`src/rtl/bin2bcd_pkg.sv`:
```
// Shared types and constants for the sequential binary-to-BCD converter.
package bin2bcd_pkg;

    typedef enum logic [1:0] {
        IDLE  = 2'd0,
        SHIFT = 2'd1,
        DONE  = 2'd2
    } state_t;

    localparam int          DIGIT_W           = 4;
    localparam logic [3:0]  BCD_MAX_PER_DIGIT = 4'd9;

    // 10^n, used as the first operand value that no longer fits in n digits.
    function automatic logic [31:0] pow10(input int n);
        logic [31:0] r;
        r = 32'd1;
        for (int i = 0; i < n; i++) begin
            r = r * 32'd10;
        end
        return r;
    endfunction

endpackage

```
`src/rtl/bcd_digit_adj.sv`:
```
// Add-3 correction applied to one BCD digit before each shift of the double-dabble loop.
module bcd_digit_adj
    import bin2bcd_pkg::*;
(
    input  logic [DIGIT_W-1:0] din,
    output logic [DIGIT_W-1:0] dout
);

    assign dout = (din >= 4'd5) ? (din + 4'd3) : din;

endmodule

```
`src/rtl/bin2bcd_seq.sv`:
```
// Sequential shift-and-add-3 binary-to-BCD converter, one bit per cycle.
// Build option: define BIN2BCD_SAT_EN to saturate bcd to all nines on overflow.
module bin2bcd_seq
    import bin2bcd_pkg::*;
#(
    parameter int BIN_W  = 14,
    parameter int DIGITS = 4
) (
    input  logic                        clk,
    input  logic                        rst,
    input  logic                        start,
    input  logic [BIN_W-1:0]            bin,
    output logic                        busy,
    output logic                        done,
    output logic [DIGIT_W*DIGITS-1:0]   bcd,
    output logic                        overflow
);

    localparam int          BCD_W = DIGIT_W * DIGITS;
    localparam int          CNT_W = $clog2(BIN_W + 1);
    localparam logic [31:0] LIMIT = pow10(DIGITS);

    state_t             state_q, state_d;
    logic [CNT_W-1:0]   cnt_q, cnt_d;
    logic [BIN_W-1:0]   bin_sh_q, bin_sh_d;
    logic [BCD_W-1:0]   scratch_q, scratch_d;
    logic               ovf_pend_q, ovf_pend_d;
    logic               busy_q, busy_d;
    logic               done_q, done_d;
    logic [BCD_W-1:0]   bcd_q, bcd_d;
    logic               overflow_q, overflow_d;
    logic [BCD_W-1:0]   adj;

    for (genvar g = 0; g < DIGITS; g++) begin : g_adj
        bcd_digit_adj u_adj (
            .din  (scratch_q[g*DIGIT_W +: DIGIT_W]),
            .dout (adj[g*DIGIT_W +: DIGIT_W])
        );
    end

    always_comb begin
        state_d    = state_q;
        cnt_d      = cnt_q;
        bin_sh_d   = bin_sh_q;
        scratch_d  = scratch_q;
        ovf_pend_d = ovf_pend_q;
        busy_d     = busy_q;
        done_d     = 1'b0;
        bcd_d      = bcd_q;
        overflow_d = overflow_q;

        case (state_q)
            IDLE: begin
                if (start) begin
                    bin_sh_d   = bin;
                    scratch_d  = '0;
                    cnt_d      = CNT_W'(BIN_W);
                    ovf_pend_d = (32'(bin) >= LIMIT);
                    busy_d     = 1'b1;
                    state_d    = SHIFT;
                end
            end
            SHIFT: begin
                // Top bit of the corrected scratch falls off: result is bin mod 10^DIGITS.
                scratch_d = {adj[BCD_W-2:0], bin_sh_q[BIN_W-1]};
                bin_sh_d  = {bin_sh_q[BIN_W-2:0], 1'b0};
                cnt_d     = cnt_q - CNT_W'(1);
                if (cnt_q == CNT_W'(1)) begin
                    state_d = DONE;
                end
            end
            DONE: begin
`ifdef BIN2BCD_SAT_EN
                bcd_d = ovf_pend_q ? {DIGITS{BCD_MAX_PER_DIGIT}} : scratch_q;
`else
                bcd_d = scratch_q;
`endif
                overflow_d = ovf_pend_q;
                done_d     = 1'b1;
                busy_d     = 1'b0;
                state_d    = IDLE;
            end
            default: begin
                state_d = IDLE;
                busy_d  = 1'b0;
            end
        endcase
    end

    always_ff @(posedge clk) begin
        if (rst) begin
            state_q    <= IDLE;
            cnt_q      <= '0;
            busy_q     <= 1'b0;
            done_q     <= 1'b0;
            bcd_q      <= '0;
            overflow_q <= 1'b0;
        end else begin
            state_q    <= state_d;
            cnt_q      <= cnt_d;
            busy_q     <= busy_d;
            done_q     <= done_d;
            bcd_q      <= bcd_d;
            overflow_q <= overflow_d;
        end
        // Datapath registers are always loaded before use, so they skip reset.
        bin_sh_q   <= bin_sh_d;
        scratch_q  <= scratch_d;
        ovf_pend_q <= ovf_pend_d;
    end

    assign busy     = busy_q;
    assign done     = done_q;
    assign bcd      = bcd_q;
    assign overflow = overflow_q;

endmodule

```
`config.mk`:
```
export PLATFORM = asap7
export DESIGN_NAME = bin2bcd_seq
export DESIGN_NICKNAME = d
export VERILOG_FILES = /design/src/rtl/bin2bcd_pkg.sv /design/src/rtl/bcd_digit_adj.sv /design/src/rtl/bin2bcd_seq.sv
export SDC_FILE = /design/constraint.sdc
export NUM_CORES = 1
export LEC_CHECK = 0
export BUFFER_PORTS_ARGS = -buffer_cell BUFx2_ASAP7_75t_R
export CELL_PAD_IN_SITES_DETAIL_PLACEMENT = 0
export CELL_PAD_IN_SITES_GLOBAL_PLACEMENT = 1
export CORE_MARGIN = 2.5
export CORE_UTILIZATION = 46
export CORNER = WC
export CTS_CLUSTER_SIZE = 10
export DETAILED_ROUTE_END_ITERATION = 6
export PLACE_DENSITY = 0.84
export SYNTH_ARGS = -nofsm -noshare
export SYNTH_HDL_FRONTEND = slang
export SYNTH_SLANG_ARGS = --single-unit
```
`constraint.sdc`:
```
# times in ps, capacitances in fF
create_clock -name clk -period 415 [get_ports clk]
set_clock_uncertainty 15 [all_clocks]
set_input_delay 0 -clock clk [delete_from_list [all_inputs] [get_ports clk]]
set_output_delay 0 -clock clk [all_outputs]
set_load 2 [all_outputs]
```
`asap7_excerpts/config.mk`:
```
# From asap7/config.mk (excerpt)
# The design's config.mk overrides what is set with ?=.
export DONT_USE_CELLS          = *x1p*_ASAP7* *xp*_ASAP7*
export DONT_USE_CELLS          += SDF* ICG*
export IO_PLACER_H             ?= M4
export IO_PLACER_V             ?= M5
export MIN_ROUTING_LAYER       ?= M2
export MIN_CLK_ROUTING_LAYER   ?= M4
export MAX_ROUTING_LAYER       ?= M7
```
`asap7_excerpts/tech.lef`:
```
# From asap7/lef/asap7_tech_1x_201209.lef (excerpt)
LAYER M1
  TYPE ROUTING ;
  DIRECTION VERTICAL ;
  PITCH 0.036 ;
  WIDTH 0.018 ;
END M1
LAYER M2
  TYPE ROUTING ;
  DIRECTION HORIZONTAL ;
  WIDTH 0.018 ;
  PITCH 0.045 0.036 ;
END M2
LAYER M3
  TYPE ROUTING ;
  DIRECTION VERTICAL ;
  PITCH 0.036 ;
  WIDTH 0.018 ;
END M3
LAYER M4
  TYPE ROUTING ;
  DIRECTION HORIZONTAL ;
  PITCH 0.048 ;
  WIDTH 0.024 ;
END M4
LAYER M5
  TYPE ROUTING ;
  DIRECTION VERTICAL ;
  PITCH 0.048 ;
  WIDTH 0.024 ;
END M5
LAYER M6
  TYPE ROUTING ;
  DIRECTION HORIZONTAL ;
  PITCH 0.064 ;
  WIDTH 0.032 ;
END M6
LAYER M7
  TYPE ROUTING ;
  DIRECTION VERTICAL ;
  PITCH 0.064 ;
  WIDTH 0.032 ;
  TYPE ROUTING ;
  DIRECTION VERTICAL ;
END M7
# From asap7/lef/asap7sc7p5t_28_R_1x_220121a.lef (excerpt)
SITE asap7sc7p5t
  CLASS CORE ;
  SIZE 0.054 BY 0.270 ;
END asap7sc7p5t
```
`asap7_excerpts/setRC.tcl`:
```
# From asap7/setRC.tcl (excerpt)
# Resistance in kohm and capacitance in fF, per um of wire. Final timing uses extracted values instead.
set_layer_rc -layer M2 -resistance 4.62311E-02 -capacitance 1.84542E-01
set_layer_rc -layer M3 -resistance 3.63251E-02 -capacitance 1.53955E-01
set_layer_rc -layer M4 -resistance 2.03083E-02 -capacitance 1.89434E-01
set_layer_rc -layer M5 -resistance 1.93005E-02 -capacitance 1.71593E-01
set_layer_rc -layer M6 -resistance 1.18619E-02 -capacitance 1.76146E-01
set_layer_rc -layer M7 -resistance 1.25311E-02 -capacitance 1.47030E-01
set_wire_rc -signal -resistance 3.23151E-02 -capacitance 1.73323E-01
set_wire_rc -clock -resistance 5.13971E-02 -capacitance 1.44549E-01
```
`asap7_excerpts/cells.lib`:
```
/* An excerpt, not the whole library; the values are those that the flow read. Cells: for some kinds
   of gate, the type with the most total area after synthesis of the first run. It also covers part
   of the worst setup path after synthesis of the first run. Some of that path's arcs have their
   delay table, with only the index points near the path's slews and loads. Of an arc's conditions,
   only those that set its delay on the path are kept. All files have the units and conditions of
   the first. Other cells, attributes and tables are omitted. */
/* asap7/lib/NLDM/asap7sc7p5t_INVBUF_RVT_SS_nldm_220122.lib.gz */
library (asap7sc7p5t_INVBUF_RVT_SS_nldm_211120) {
  delay_model : table_lookup;
  capacitive_load_unit (1,ff);
  leakage_power_unit : "1pW";
  time_unit : "1ps";
  voltage_unit : "1V";
  nom_temperature : 100;
  nom_voltage : 0.63;
  operating_conditions (PVT_0P63V_100C) {
    process : 1;
    temperature : 100;
    voltage : 0.63;
  }
  lu_table_template (delay_template_7x7_x1) {
    variable_1 : input_net_transition;
    variable_2 : total_output_net_capacitance;
  }
  cell (BUFx2_ASAP7_75t_R) {
    area : 0.0729;
    leakage_power () {
      value : 1885.9;
    }
    pin (Y) {
      direction : output;
      function : "A";
    }
    pin (A) {
      direction : input;
      capacitance : 0.5065;
      rise_capacitance : 0.5065;
      fall_capacitance : 0.506375;
    }
  }
  cell (BUFx3_ASAP7_75t_R) {
    area : 0.08748;
    pin (Y) {
      direction : output;
      function : "A";
      timing () {
        related_pin : "A";
        timing_sense : positive_unate;
        timing_type : combinational;
        cell_rise (delay_template_7x7_x1) {
          index_1 ("40, 80, 160");
          index_2 ("5.76, 11.52");
          values ( \
            "44.2903, 56.9299", \
            "54.324, 67.0602", \
            "68.4197, 81.1013" \
          );
        }
        cell_fall (delay_template_7x7_x1) {
          index_1 ("20, 40, 80");
          index_2 ("2.88, 5.76, 11.52");
          values ( \
            "33.4763, 39.1304, 49.1311", \
            "40.4033, 46.0787, 56.0753", \
            "51.3206, 57.2445, 67.4644" \
          );
        }
      }
    }
    pin (A) {
      direction : input;
      capacitance : 0.587707;
      rise_capacitance : 0.587656;
      fall_capacitance : 0.587707;
    }
  }
  cell (INVx1_ASAP7_75t_R) {
    area : 0.04374;
    leakage_power () {
      value : 707.158;
    }
    pin (Y) {
      direction : output;
      function : "!A";
    }
    pin (A) {
      direction : input;
      capacitance : 0.578766;
      rise_capacitance : 0.578766;
      fall_capacitance : 0.578112;
    }
  }
}
/* asap7/lib/NLDM/asap7sc7p5t_OA_RVT_SS_nldm_211120.lib.gz */
library (asap7sc7p5t_OA_RVT_SS_nldm_211120) {
  lu_table_template (delay_template_7x7_x1) {
    variable_1 : input_net_transition;
    variable_2 : total_output_net_capacitance;
  }
  cell (OA211x2_ASAP7_75t_R) {
    area : 0.11664;
    leakage_power () {
      value : 2244.72;
    }
    pin (Y) {
      direction : output;
      function : "(A1 * B * C) + (A2 * B * C)";
    }
    pin (A1) {
      direction : input;
      capacitance : 0.452518;
      rise_capacitance : 0.450054;
      fall_capacitance : 0.452518;
    }
    pin (A2) {
      direction : input;
      capacitance : 0.481403;
      rise_capacitance : 0.481403;
      fall_capacitance : 0.480953;
    }
    pin (B) {
      direction : input;
      capacitance : 0.364942;
      rise_capacitance : 0.364942;
      fall_capacitance : 0.359935;
    }
    pin (C) {
      direction : input;
      capacitance : 0.375156;
      rise_capacitance : 0.375156;
      fall_capacitance : 0.368269;
    }
  }
  cell (OAI21x1_ASAP7_75t_R) {
    area : 0.11664;
    pin (Y) {
      direction : output;
      function : "(!A1 * !A2) + (!B)";
      timing () {
        related_pin : "B";
        timing_sense : negative_unate;
        timing_type : combinational;
        when : "(!A1 * A2)";
        cell_rise (delay_template_7x7_x1) {
          index_1 ("20, 40");
          index_2 ("0.72, 1.44");
          values ( \
            "13.127, 16.0985", \
            "17.3281, 21.4782" \
          );
        }
      }
    }
    pin (A1) {
      direction : input;
      capacitance : 1.02824;
      rise_capacitance : 1.02824;
      fall_capacitance : 1.01848;
    }
    pin (A2) {
      direction : input;
      capacitance : 0.874367;
      rise_capacitance : 0.874367;
      fall_capacitance : 0.872499;
    }
    pin (B) {
      direction : input;
      capacitance : 1.16756;
      rise_capacitance : 1.16664;
      fall_capacitance : 1.16756;
    }
  }
}
/* asap7/lib/NLDM/asap7sc7p5t_SEQ_RVT_SS_nldm_220123.lib */
library (asap7sc7p5t_SEQ_RVT_SS_nldm_220123) {
  lu_table_template (delay_template_7x7) {
    variable_1 : input_net_transition;
    variable_2 : total_output_net_capacitance;
  }
  cell (DFFHQNx1_ASAP7_75t_R) {
    area : 0.2916;
    leakage_power () {
      value : 3148.24;
    }
    pin (QN) {
      direction : output;
      function : "IQN";
      timing () {
        related_pin : "CLK";
        timing_sense : non_unate;
        timing_type : rising_edge;
        cell_rise (delay_template_7x7) {
          index_1 ("5, 10");
          index_2 ("2.88, 5.76, 11.52");
          values ( \
            "89.0468, 110.158, 148.157", \
            "90.8545, 111.962, 149.964" \
          );
        }
      }
    }
    pin (CLK) {
      direction : input;
      capacitance : 0.446638;
      rise_capacitance : 0.446567;
      fall_capacitance : 0.446638;
    }
    pin (D) {
      direction : input;
      capacitance : 0.524726;
      rise_capacitance : 0.524726;
      fall_capacitance : 0.518657;
    }
    ff (IQN,IQNN) {
      clocked_on : "CLK";
      next_state : "!D";
    }
  }
}
/* asap7/lib/NLDM/asap7sc7p5t_SIMPLE_RVT_SS_nldm_211120.lib.gz */
library (asap7sc7p5t_SIMPLE_RVT_SS_nldm_211120) {
  lu_table_template (delay_template_7x7_x1) {
    variable_1 : input_net_transition;
    variable_2 : total_output_net_capacitance;
  }
  cell (NAND2x1_ASAP7_75t_R) {
    area : 0.08748;
    leakage_power () {
      value : 1019.9;
    }
    pin (Y) {
      direction : output;
      function : "(!A) + (!B)";
      timing () {
        related_pin : "A";
        timing_sense : negative_unate;
        timing_type : combinational;
        cell_fall (delay_template_7x7_x1) {
          index_1 ("20, 40, 80");
          index_2 ("1.44, 2.88, 5.76");
          values ( \
            "18.1063, 24.5065, 37.1576", \
            "22.4295, 29.7093, 42.6", \
            "28.7459, 37.6811, 52.6073" \
          );
        }
      }
    }
    pin (A) {
      direction : input;
      capacitance : 0.924899;
      rise_capacitance : 0.924899;
      fall_capacitance : 0.89242;
    }
    pin (B) {
      direction : input;
      capacitance : 0.924444;
      rise_capacitance : 0.924352;
      fall_capacitance : 0.924444;
    }
  }
  cell (OR3x1_ASAP7_75t_R) {
    area : 0.08748;
    pin (Y) {
      direction : output;
      function : "(A) + (B) + (C)";
      timing () {
        related_pin : "B";
        timing_sense : positive_unate;
        timing_type : combinational;
        cell_fall (delay_template_7x7_x1) {
          index_1 ("20, 40, 80");
          index_2 ("0.72, 1.44");
          values ( \
            "45.6194, 51.1394", \
            "49.9718, 55.5064", \
            "57.4705, 63.2275" \
          );
        }
      }
    }
    pin (A) {
      direction : input;
      capacitance : 0.549179;
      rise_capacitance : 0.549179;
      fall_capacitance : 0.548439;
    }
    pin (B) {
      direction : input;
      capacitance : 0.510903;
      rise_capacitance : 0.504309;
      fall_capacitance : 0.510903;
    }
    pin (C) {
      direction : input;
      capacitance : 0.511424;
      rise_capacitance : 0.50249;
      fall_capacitance : 0.511424;
    }
  }
}
```
# The excerpt's cells in the synthesized netlist of the first run

Cells by type:

| cell type                     | count | area (sq um) |
|---|---|---|
| DFFHQNx1                      | 56    | 16.330 |
| OA211x2                       | 39    | 4.549 |
| BUFx2                         | 41    | 2.989 |
| NAND2x1                       | 26    | 2.274 |
| INVx1                         | 47    | 2.056 |
| OR3x1                         | 20    | 1.750 |
| OAI21x1                       | 5     | 0.583 |
| BUFx3                         | 4     | 0.350 |
| types not in the excerpt (19) | 85    | 9.710 |
| all cells                     | 323   | 40.591 |

# Worst setup path after synthesis of the first run, arc by arc

No wires, ideal clock.

Kind: register to register
Launch clock arrival: 0.0 ps

Arcs:

| cell type | pins    | transitions | input slew (ps) | fanout | output load (fF) | cell delay (ps) |
|---|---|---|---|---|---|---|
| DFFHQNx1  | CLK->QN | rise->rise  | 0.0             | 6      | 5.59             | 107.1 |
| BUFx3     | A->Y    | rise->rise  | 94.8            | 10     | 6.12             | 57.7 |
| NAND2x1   | A->Y    | rise->fall  | 37.1            | 5      | 2.97             | 29.4 |
| BUFx3     | A->Y    | fall->fall  | 34.3            | 10     | 8.20             | 48.3 |
| OR3x1     | B->Y    | fall->fall  | 34.4            | 1      | 1.17             | 52.2 |
| OAI21x1   | B->Y    | fall->rise  | 23.5            | 1      | 0.52             | 13.0 |

Arrival time: 307.7 ps
Data required time: 370.0 ps
Slack: 62.3 ps

==> metrics.md, run 1 <==
| Metric | Value |
|---|---|
| Die Height | between 10 and 15 µm |
| Sequential Area | between 15 and 20 µm² |
| RSZ-0062 raised after global routing | no |
| Syn Inst Count | 323 |
| Relative slew slack | 35.0% |
| Critical Path RT | approximately 500 ps |
| Vias | ~2800 |
| Largest cells by area after synthesis | DFFHQNx1, OA211x2, BUFx2 |
| # placed instances | 380 |
| Status | finished clean |
| Clock buffer depth | 2 |
| Setup TNS | 0 ps |
| Vias/cell | between 6 and 7 |
| CTS tree | built |
| Worst Tran Pin Value | 208 ps |
| Gpl congestion | roughly 0.55 |
| All-Layer GR Usage | 4.13% |
| Hold_buf cts | 50 |
| Tcrit/Tclk final | a little over nine tenths |
| Fmax | 2.48 GHz |
| Cts repair resizes | 0 |
| Commonest non-fill, non-tap cell in the layout | BUFx2 |
| First-pass GRT wire length | about 1.2 mm |
| Net Count, Synth | between 300 and 400 |
| Critical Path AT | just under 500 ps |
| Pwr dens | 5500 nW/µm² |
| Synthesized area | between 40 and 50 µm² |
| Leading area contributor after synthesis | DFFHQNx1 |
| Avg Cell Area, Syn | roughly 0.13 µm² |
| Leak | 552 nW |
| Final Hold Violating Endpoints | 0 |
| Critical Path Start Type | flop |
| Postcts setup bufs | 0 |
| Port Buffers | 35 |
| ANT cells | 0 |
| Detail Placement HPWL | around 500 µm |
| WL per Instance | between 1.5 and 2 µm |
| H-tree levels | 2 |
| DRT Pass-1 Iters | 4 |
| Largest net degree at the start of global routing | 26 |
| Clock Tree Root | BUFx2 |
| Max VDD drop | approximately 0.0017 V |
| DIE AREA | just over 200 µm² |
| Die X-Extent | ~14 µm |
| Total CTS buffers | 5 |
| WL M4 | a little under 40 µm |
| Clock-pin transition on the worst setup and hold timing paths | 78 ps |
| Number of max-cap violations | 0 |
| Total clock sinks | 56 |
| HP Class | input port to flop |
| DR WL M3 | roughly 340 µm |
| Synth warnings | 1 |
| Synth cell types | 27 |
| Drt first-iter violations | 99 |
| Fin. max-slew vios | 0 |
| Antenna Nets Post-Route | 0 |
| WL M2 | roughly 310 µm |
| Count of nets after finishing | 386 |
| Setup WS post-layout | about 12 ps |
| Routed WL | 721 µm |
| Initial core utilization | a little under half |
| Global route total overflow | 0 |
| Kind of critical path | flop to flop |
| Synth top area share | around two fifths |
| CP Max Fanout | 19 |
| Row cnt | 34 |
| Slowest cell on crit path | DFFHQNx1 |
| Worst path cell trace | BUFx3, AND2x4, NAND2x1, OR4x1, OA211x2, BUFx2 |
| Layout area overhead | 11.6% |
| DRC viols | 0 |
| Vias in the first global route | ~2600 |
| Ratio of cells with drive above 1 in the final layout | between 40% and 50% |
| Later-pin clock latency in the skew report | 88 ps |
| Fillers | roughly 450 |
| Critical Path Max Stage Delay | 115 ps |
| CP Capture Type | flop |
| Most frequent cells in the layout | BUFx2, DFFHQNx1, INVx1, OA211x2, NAND2x1 |
| Pre-CTS setup slack | about 37 ps |
| Final setup violation count | 0 |
| Sequential share of the synthesized area | roughly two fifths |
| Post-Layout Cell Count | 437 |
| I/O pins | 36 |
| Core footprint | roughly 86 µm² |
| FF+latch count, synth | 56 |
| Multi-input gate area | approximately 17 µm² |
| Minimum clock period | a little over 400 ps |
## worst max-delay path: cells and delay by family (launching register included)
kind	cells	cell delay (ps)
and+or+nand+nor	3	123
DFF	1	115
buffers and inverters	2	97
AOI/OAI and AO/OA	1	54
## state kept, by name, summed over array words and instances (netlist names)
name / flops
bcd: 16
scratch_q: 16
bin_sh_q: 14
cnt_q: 4
state_q: 2
busy: 1
done: 1
overflow: 1
ovf_pend_q: 1
## where the power goes
group	switching, mW	internal (mW)	total [mW]
logic	0.0222	0.0265	0.0491
clock network	0.0383	0.0132	0.0514
registers	0.00929	0.139	0.148
total	0.0698	0.179	0.249
## kinds of logic after synthesis
| family | Yosys count | share of synthesized area (%) |
|---|---|---|
| xor gates and xnor gates | 3 | 1.19 |
| DFF | 56 | 40.2 |
| AOI/OAI and AO/OA | 96 | 26.6 |
| and+or+nand+nor | 66 | 15.1 |
| buffers and inverters | 102 | 17.0 |
## worst paths after layout
check | startpoint | to | slack, ps | depth (start not counted)
worst max register to register | state_q[0]$_SDFFE_PP0P_ | ovf_pend_q$_DFFE_PP_ | 12 | 6
worst min register to register | bin_sh_q[7]$_DFFE_PP_ | bin_sh_q[7]$_DFFE_PP_ | 60 | 1
worst min-delay path | start | scratch_q[3]$_SDFFCE_PN0P_ | 13 | 6
worst max-delay path | state_q[0]$_SDFFE_PP0P_ | ovf_pend_q$_DFFE_PP_ | 12 | 6
## cells in the mapped netlist
master and instances:
BUFx12f 2, DFFHQNx1 56, OR2x2 1, AND4x1 5, AND3x1 2, AO32x1 5
OR5x1 1, OA21x2 8, OAI22x1 8, INVx4 2, AO21x1 18, INVx1 47
NOR2x1 4, XNOR2x2 3, BUFx4f 3, AOI21x1 13, NAND2x1 26, OAI21x1 5
AND2x4 2, OR4x1 3, BUFx6f 3, BUFx3 4, OR3x1 20, NAND3x1 1
AND2x2 1, BUFx2 41, OA211x2 39
## final cells by class
class	count	area share, %
clock inverter	1	0.258
clock buffer	6	0.966
inverter	49	4.93
tap	68	4.38
multi-input combinational	165	38.4
sequential	56	36.1
timing repair buffer	92	15.0
## metal layers
metal	up-vias	track usage (%)	share of wire, %
M5	0	1.80	5.4
M7	-	0	0
M2	1501	9.17	42
M1	1152	-	-
M4	28	0.996	5.4
M3	123	8.08	47
M6	0	0	0
## through the flow
stage	hold slack [ps]	power, mW	util, %	instance area (µm²)
global route	10.5	0.257	52.8	45.3
global placement	29.6	0.196	47.9	41.1
CTS	11.0	0.250	52.8	45.3
finish	13.2	0.249	52.8	45.3
floorplan	2.23	0.194	-	40.6
detailed placement	29.3	0.196	47.9	41.1
Note: power is estimated with default switching activity, not from simulation.
==> run 2, diff against run 1 <==
- BUFFER_PORTS_ARGS: -buffer_cell BUFx2_ASAP7_75t_R -> not set
- CORE_UTILIZATION: 46 -> 49
- DONT_BUFFER_PORTS: not set -> 1
- PLACE_DENSITY: 0.84 -> 0.83
==> metrics.md, run 2 (synthesis results as in run 1) <==
| Metric | Value |
|---|---|
| Top Usage Layer GRT | M2 (unchanged) |
| Crit path depth | 6 (unchanged) |
| Fmax | 2.50 GHz (was 2.48 GHz) |
| RSZ-0062 raised after global routing | no (unchanged) |
| ANT cells | 0 (unchanged) |
| R2r worst-path depth | 6 (unchanged) |
| Drt first-iter violations | 54 (was 99) |
| CP Capture Type | flop (unchanged) |
| Core footprint | 77.9 µm² (was 85.8 µm²) |
| DRC viols | 0 (unchanged) |
| Tcrit/Tclk final | 96.2% (was 97.1%) |
| Slowest cell on crit path | DFFHQNx1 (unchanged) |
| Critical Path AT | 490 ps (was 480 ps) |
| Global route total overflow | 0 (unchanged) |
| Routed WL | 738 µm (was 721 µm) |
| Vias | 2764 (was 2804) |
| Final setup violation count | 0 (unchanged) |
| Layout area overhead | 9.66% (was 11.6%) |
| HP Class | input port to flop (unchanged) |
| DRT Pass-1 Iters | 4 (unchanged) |
| Largest net degree at the start of global routing | 26 (unchanged) |
| Fin. max-slew vios | 0 (unchanged) |
| DIE AREA | 199 µm² (was 207 µm²) |
| Total CTS buffers | 5 (unchanged) |
| Kind of critical path | flop to flop (unchanged) |
| Worst Tran Pin Value | 204 ps (was 208 ps) |
| Most frequent cells in the layout | BUFx2, DFFHQNx1, INVx1, OA211x2, NAND2x1 (unchanged) |
| Ratio of cells with drive above 1 in the final layout | 40.0% (was 42.0%) |
| Commonest non-fill, non-tap cell in the layout | BUFx2 (unchanged) |
| Number of max-cap violations | 0 (unchanged) |
| Max VDD drop | 0.00178 V (was 0.00172 V) |
| Vias/cell | 6.60 (was 6.42) |
| Total clock sinks | 56 (unchanged) |
| Post-Layout Cell Count | 419 (was 437) |
| Relative slew slack | 36.1% (was 35.0%) |
| Critical Path Start Type | flop (unchanged) |
| Setup TNS | 0 ps (unchanged) |
| Hold path startpoint | rst (was start) |
| Status | finished clean (unchanged) |
| Initial core utilization | 52.1% (was 47.3%) |
| Minimum clock period | 399 ps (was 403 ps) |
| Row cnt | 32 (was 34) |
| Die X-Extent | 14.1 µm (was 14.4 µm) |
| Hold endpoint | state_q[0]$_SDFFE_PP0P_ (was scratch_q[3]$_SDFFCE_PN0P_) |
| Later-pin clock latency in the skew report | 91 ps (was 88 ps) |
| WL per Instance | 1.76 µm (was 1.65 µm) |
| Count of nets after finishing | 371 (was 386) |
| CTS tree | built (unchanged) |
| Worst path buffer plus inverter count | 2 (unchanged) |
| I/O pins | 36 (unchanged) |
| Worst path cell trace | BUFx2, AND2x4, NAND2x1, OR4x1, OA211x2, BUFx2 (was BUFx3, AND2x4, NAND2x1, OR4x1, OA211x2, BUFx2) |
| First-pass GRT wire length | 1.21 mm (was 1.18 mm) |
| GR Util M3 | 8.62% (was 8.08%) |
| Fillers | 399 (was 448) |
| Post-Route Utilization | 57.1% (was 52.8%) |
| Clock buffer depth | 2 (unchanged) |
| All-Layer GR Usage | 4.62% (was 4.13%) |
| Vias in the first global route | 2507 (was 2571) |
| Pwr dens | 6210 nW/µm² (was 5500 nW/µm²) |
| Clock-pin transition on the worst setup and hold timing paths | 80 ps (was 78 ps) |
| Worst R2R Start | state_q[0]$_SDFFE_PP0P_ (unchanged) |
| Clock Tree Root | BUFx2 (unchanged) |
| # placed instances | 343 (was 380) |
| Reg2reg setup slack | 16 ps (was 12 ps) |
| Leak | 527 nW (was 552 nW) |
| Total power | 0.276 mW (was 0.249 mW) |
| Hold Path Cell Cnt | 4 (was 6) |
| Gpl congestion | 0.542 (was 0.551) |
| M4 usage | 1.68% (was 0.996%) |
| CP Max Fanout | 14 (was 19) |
| M2 Resource Use GR | 10.7% (was 9.17%) |
| Critical Path Max Stage Delay | 116 ps (was 115 ps) |
| Port Buffers | 0 (was 35) |
| H-tree levels | 2 (unchanged) |
| Die Height | 14.1 µm (was 14.4 µm) |
| Critical Path RT | 505 ps (was 492 ps) |
| CP top delay family | simple AND/OR/NAND/NOR gates (unchanged) |
| Reg-to-Reg End | ovf_pend_q$_DFFE_PP_ (unchanged) |
| Detail Placement HPWL | 504 µm (was 502 µm) |
| Final Hold Violating Endpoints | 0 (unchanged) |
| Antenna Nets Post-Route | 0 (unchanged) |
| Most frequent CP cell | BUFx2 |
-- run 2: changes by cell type in the layout (fill, tap and decap cells not counted), sizes merged --
| cell | delta |
|---|---|
| BUF | -14 |
-- run 2: power breakdown --
group	switching (mW)	internal (mW)
logic	0.0229	0.0277
registers	0.00917	0.139
clock network	0.0395	0.0376
total	0.0716	0.204
-- run 2: per-stage QoR --
step	area (µm²)	setup WS, ps	hold WS, ps
finish	44.5	15.6	6.85
global route	44.5	3.97	2.68
CTS	44.5	7.65	6.14
detailed placement	38.5	38.7	1.96
global placement	38.5	43.6	1.32
floorplan	40.6	62.3	2.23
-- run 2: final cells by class --
class                      count  area (µm²)  share of cell area [%]
inverter                      49        2.23                    5.01
clock buffer                   7        1.01                    2.26
multi-input combinational    165        17.4                    39.0
timing repair buffer          77        5.61                    12.6
sequential                    56        16.3                    36.7
tap                           64        1.87                    4.19
clock inverter                 1      0.0729                   0.164
-- run 2: layer usage --
metal,wire [µm],part of all wire [%]
M5,33,4.5
M2,291,39
M7,0,0
M4,73,9.9
M3,339,46
M6,0,0
-- run 2: worst min-delay path, cell delays in order --
cell and delay, ps:
BUFx2 19, BUFx2 25, INVx1 61, AND3x1 43
-- run 2: worst max path at each step --
stage                                        to  slack [ps]               startpoint
global placement          cnt_q[3]$_SDFFE_PP0P_          44  state_q[1]$_SDFFE_PP0P_
finish                     ovf_pend_q$_DFFE_PP_          16  state_q[0]$_SDFFE_PP0P_
floorplan           scratch_q[11]$_SDFFCE_PN0P_          62  state_q[1]$_SDFFE_PP0P_
detailed placement        cnt_q[3]$_SDFFE_PP0P_          39  state_q[1]$_SDFFE_PP0P_
CTS                   bin_sh_q[0]$_SDFFCE_PP0P_           8  state_q[1]$_SDFFE_PP0P_
global route          bin_sh_q[0]$_SDFFCE_PP0P_           4  state_q[1]$_SDFFE_PP0P_
-- run 2: what timing repair did --
item,CTS,global route
hold endpoints to repair,39,0
hold buffers,68,0
setup buffers,0,0
resized for setup,0,1
setup endpoints to repair,0,2
==> run 3, diff against run 2 <==
- CORE_UTILIZATION: 49 -> 51
- CTS_BUF_LIST: not set -> BUFx4_ASAP7_75t_R BUFx8_ASAP7_75t_R
- PLACE_DENSITY: 0.83 -> 0.86
==> metrics.md, run 3 (synthesis results as in run 1) <==
| Metric | Value |
|---|---|
| Minimum clock period | 407 ps (was 399 ps) |
| Row cnt | 32 (unchanged) |
| Critical Path RT | 485 ps (was 505 ps) |
| Die Height | 13.9 µm (was 14.1 µm) |
| Clk pwr share | 23.8% (was 27.9%) |
| CP Capture Type | flop (unchanged) |
| WL M4 | 67 µm (was 73 µm) |
| Layout area overhead | 8.87% (was 9.66%) |
| R2r worst-path depth | 6 (unchanged) |
| Worst path cell trace | BUFx3, AND2x4, BUFx2, NAND2x1, OR4x1, OA211x2 (was BUFx2, AND2x4, NAND2x1, OR4x1, OA211x2, BUFx2) |
| Fin. max-slew vios | 0 (unchanged) |
| Final Hold Violating Endpoints | 0 (unchanged) |
| Critical Path Start Type | flop (unchanged) |
| Largest net degree at the start of global routing | 26 (unchanged) |
| Pre-CTS setup slack | 43.3 ps (was 38.7 ps) |
| Commonest non-fill, non-tap cell in the layout | BUFx2 (unchanged) |
| Most frequent cells in the layout | BUFx2, DFFHQNx1, INVx1, OA211x2, NAND2x1 (unchanged) |
| Worst Tran Pin Value | 210 ps (was 204 ps) |
| Vias/cell | 6.65 (was 6.60) |
| I/O pins | 36 (unchanged) |
| Kind of critical path | flop to flop (unchanged) |
| Total power | 0.264 mW (was 0.276 mW) |
| Setup TNS | 0 ps (unchanged) |
| Reg-to-Reg End | ovf_pend_q$_DFFE_PP_ (unchanged) |
| Die X-Extent | 13.9 µm (was 14.1 µm) |
| Switching power share of the total | 28.5% (was 25.9%) |
| CTS tree | built (unchanged) |
| Tcrit/Tclk final | 98.0% (was 96.2%) |
| Relative slew slack | 34.3% (was 36.1%) |
| Detail Placement HPWL | 484 µm (was 504 µm) |
| Logic gate share of total power | 20.1% (was 18.4%) |
| Vias in the first global route | 2496 (was 2507) |
| WL M2 | 301 µm (was 291 µm) |
| Clock-pin transition on the worst setup and hold timing paths | 48 ps (was 80 ps) |
| Hold endpoint | state_q[1]$_SDFFE_PP0P_ (was state_q[0]$_SDFFE_PP0P_) |
| DRC viols | 0 (unchanged) |
| Ratio of cells with drive above 1 in the final layout | 39.8% (was 40.0%) |
| Total clock sinks | 56 (unchanged) |
| RSZ-0062 raised after global routing | no (unchanged) |
| H-tree levels | 2 (unchanged) |
| Setup WS post-layout | 8.11 ps (was 15.6 ps) |
| Pwr dens | 5980 nW/µm² (was 6210 nW/µm²) |
| Reg2reg setup slack | 8 ps (was 16 ps) |
| Clock Tree Root | BUFx4 (was BUFx2) |
| Total CTS buffers | 5 (unchanged) |
| Core footprint | 76.5 µm² (was 77.9 µm²) |
| Fillers | 372 (was 399) |
| Critical Path AT | 477 ps (was 490 ps) |
| Leak | 520 nW (was 527 nW) |
| Psw | 0.0753 mW (was 0.0716 mW) |
| Hold path startpoint | rst (unchanged) |
| All-Layer GR Usage | 4.59% (was 4.62%) |
| Later-pin clock latency in the skew report | 87 ps (was 91 ps) |
| First-pass GRT wire length | 1.19 mm (was 1.21 mm) |
| Hold_ws | 6.54 ps (was 6.85 ps) |
| Worst R2R Start | state_q[0]$_SDFFE_PP0P_ (unchanged) |
| Number of max-cap violations | 0 (unchanged) |
| Status | finished clean (unchanged) |
| Max VDD drop | 0.00226 V (was 0.00178 V) |
| DIE AREA | 194 µm² (was 199 µm²) |
| Count of nets after finishing | 370 (was 371) |
| Antenna Nets Post-Route | 0 (unchanged) |
| Finished layout cell area | 44.2 µm² (was 44.5 µm²) |
| DRT Pass-1 Iters | 3 (was 4) |
| Fmax | 2.46 GHz (was 2.50 GHz) |
| HP Class | input port to flop (unchanged) |
| Vias | 2778 (was 2764) |
| Global route total overflow | 0 (unchanged) |
| Clock buffer depth | 2 (unchanged) |
| Final setup violation count | 0 (unchanged) |
| Routed WL | 744 µm (was 738 µm) |
| Slowest cell on crit path | DFFHQNx1 (unchanged) |
| Critical Path Max Stage Delay | 104 ps (was 116 ps) |
| Gpl congestion | 0.539 (was 0.542) |
| CP Max Fanout | 25 (was 14) |
| DP Area | 38.3 µm² (was 38.5 µm²) |
| Initial core utilization | 53.0% (was 52.1%) |
| DR WL M3 | 341 µm (was 339 µm) |
| WL per Instance | 1.78 µm (was 1.76 µm) |
| Seq pwr share | 56.0% (was 53.6%) |
| Port Buffers | 0 (unchanged) |
| Hold Path Cell Cnt | 6 (was 4) |
| Cell internal pwr | 0.189 mW (was 0.204 mW) |
| ANT cells | 0 (unchanged) |
| Drt first-iter violations | 93 (was 54) |
==> run 3: metal layers <==
| metal | global-route usage (%) | up-vias | part of all wire [%] |
|---|---|---|---|
| M7 | 0 | - | 0 |
| M1 | - | 1123 | - |
| M5 | 1.51 | 0 | 4.4 |
| M6 | 0 | 0 | 0 |
| M4 | 1.71 | 27 | 9.0 |
| M2 | 10.4 | 1483 | 40 |
| M3 | 8.75 | 145 | 46 |
==> run 3: through the flow <==
step	instances	util [%]
2_1_floorplan	323	-
3_3_place_gp	341	50.1
3_5_place_dp	341	50.1
4_1_cts	416	57.5
5_1_grt	418	57.8
6_report	418	57.8
==> run 3: final cells by class <==
| cell class | instances | area, µm² | share of cell area [%] |
|---|---|---|---|
| multi-input cells | 166 | 17.5 | 39.6 |
| flip-flops and latches | 56 | 16.3 | 37.0 |
| well taps | 64 | 1.87 | 4.22 |
| inverters | 49 | 2.23 | 5.05 |
| repair buffers | 75 | 5.48 | 12.4 |
| clock inverters | 3 | 0.277 | 0.627 |
| clock buffers | 5 | 0.510 | 1.15 |
==> run 3: what timing repair did <==
item	CTS	global route
hold buffers	67	1
setup buffers	0	0
hold endpoints to repair	33	1
endpoints found under the setup margin	0	10
resized for setup	0	1
==> run 3: power groups by stage <==
stage                     logic (mW)  registers (mW)  clock network [mW]
after global placement        0.0386           0.153                   0
after detailed placement      0.0390           0.153                   0
after CTS                     0.0523           0.148              0.0635
after floorplan               0.0442           0.150                   0
after global routing          0.0561           0.149              0.0670
final                         0.0533           0.148              0.0630
==> run 3: how the worst max path moves through the flow <==
| stage | start | endpoint | depth (start not counted) |
|---|---|---|---|
| 6_report | state_q[0]$_SDFFE_PP0P_ | ovf_pend_q$_DFFE_PP_ | 6 |
| 5_1_grt | state_q[1]$_SDFFE_PP0P_ | bin_sh_q[8]$_DFFE_PP_ | 5 |
| 4_1_cts | state_q[1]$_SDFFE_PP0P_ | bin_sh_q[8]$_DFFE_PP_ | 6 |
| 3_5_place_dp | state_q[1]$_SDFFE_PP0P_ | cnt_q[3]$_SDFFE_PP0P_ | 5 |
| 3_3_place_gp | state_q[1]$_SDFFE_PP0P_ | cnt_q[3]$_SDFFE_PP0P_ | 5 |
| 2_1_floorplan | state_q[1]$_SDFFE_PP0P_ | scratch_q[11]$_SDFFCE_PN0P_ | 5 |
==> run 3: critical path: cells and delay by family, from the launching register on <==
family,cells,cell delay (ps)
AO/OA/AOI/OAI,1,54
buffers and inverters,2,104
AND/OR/NAND/NOR,3,123
flip-flops,1,104
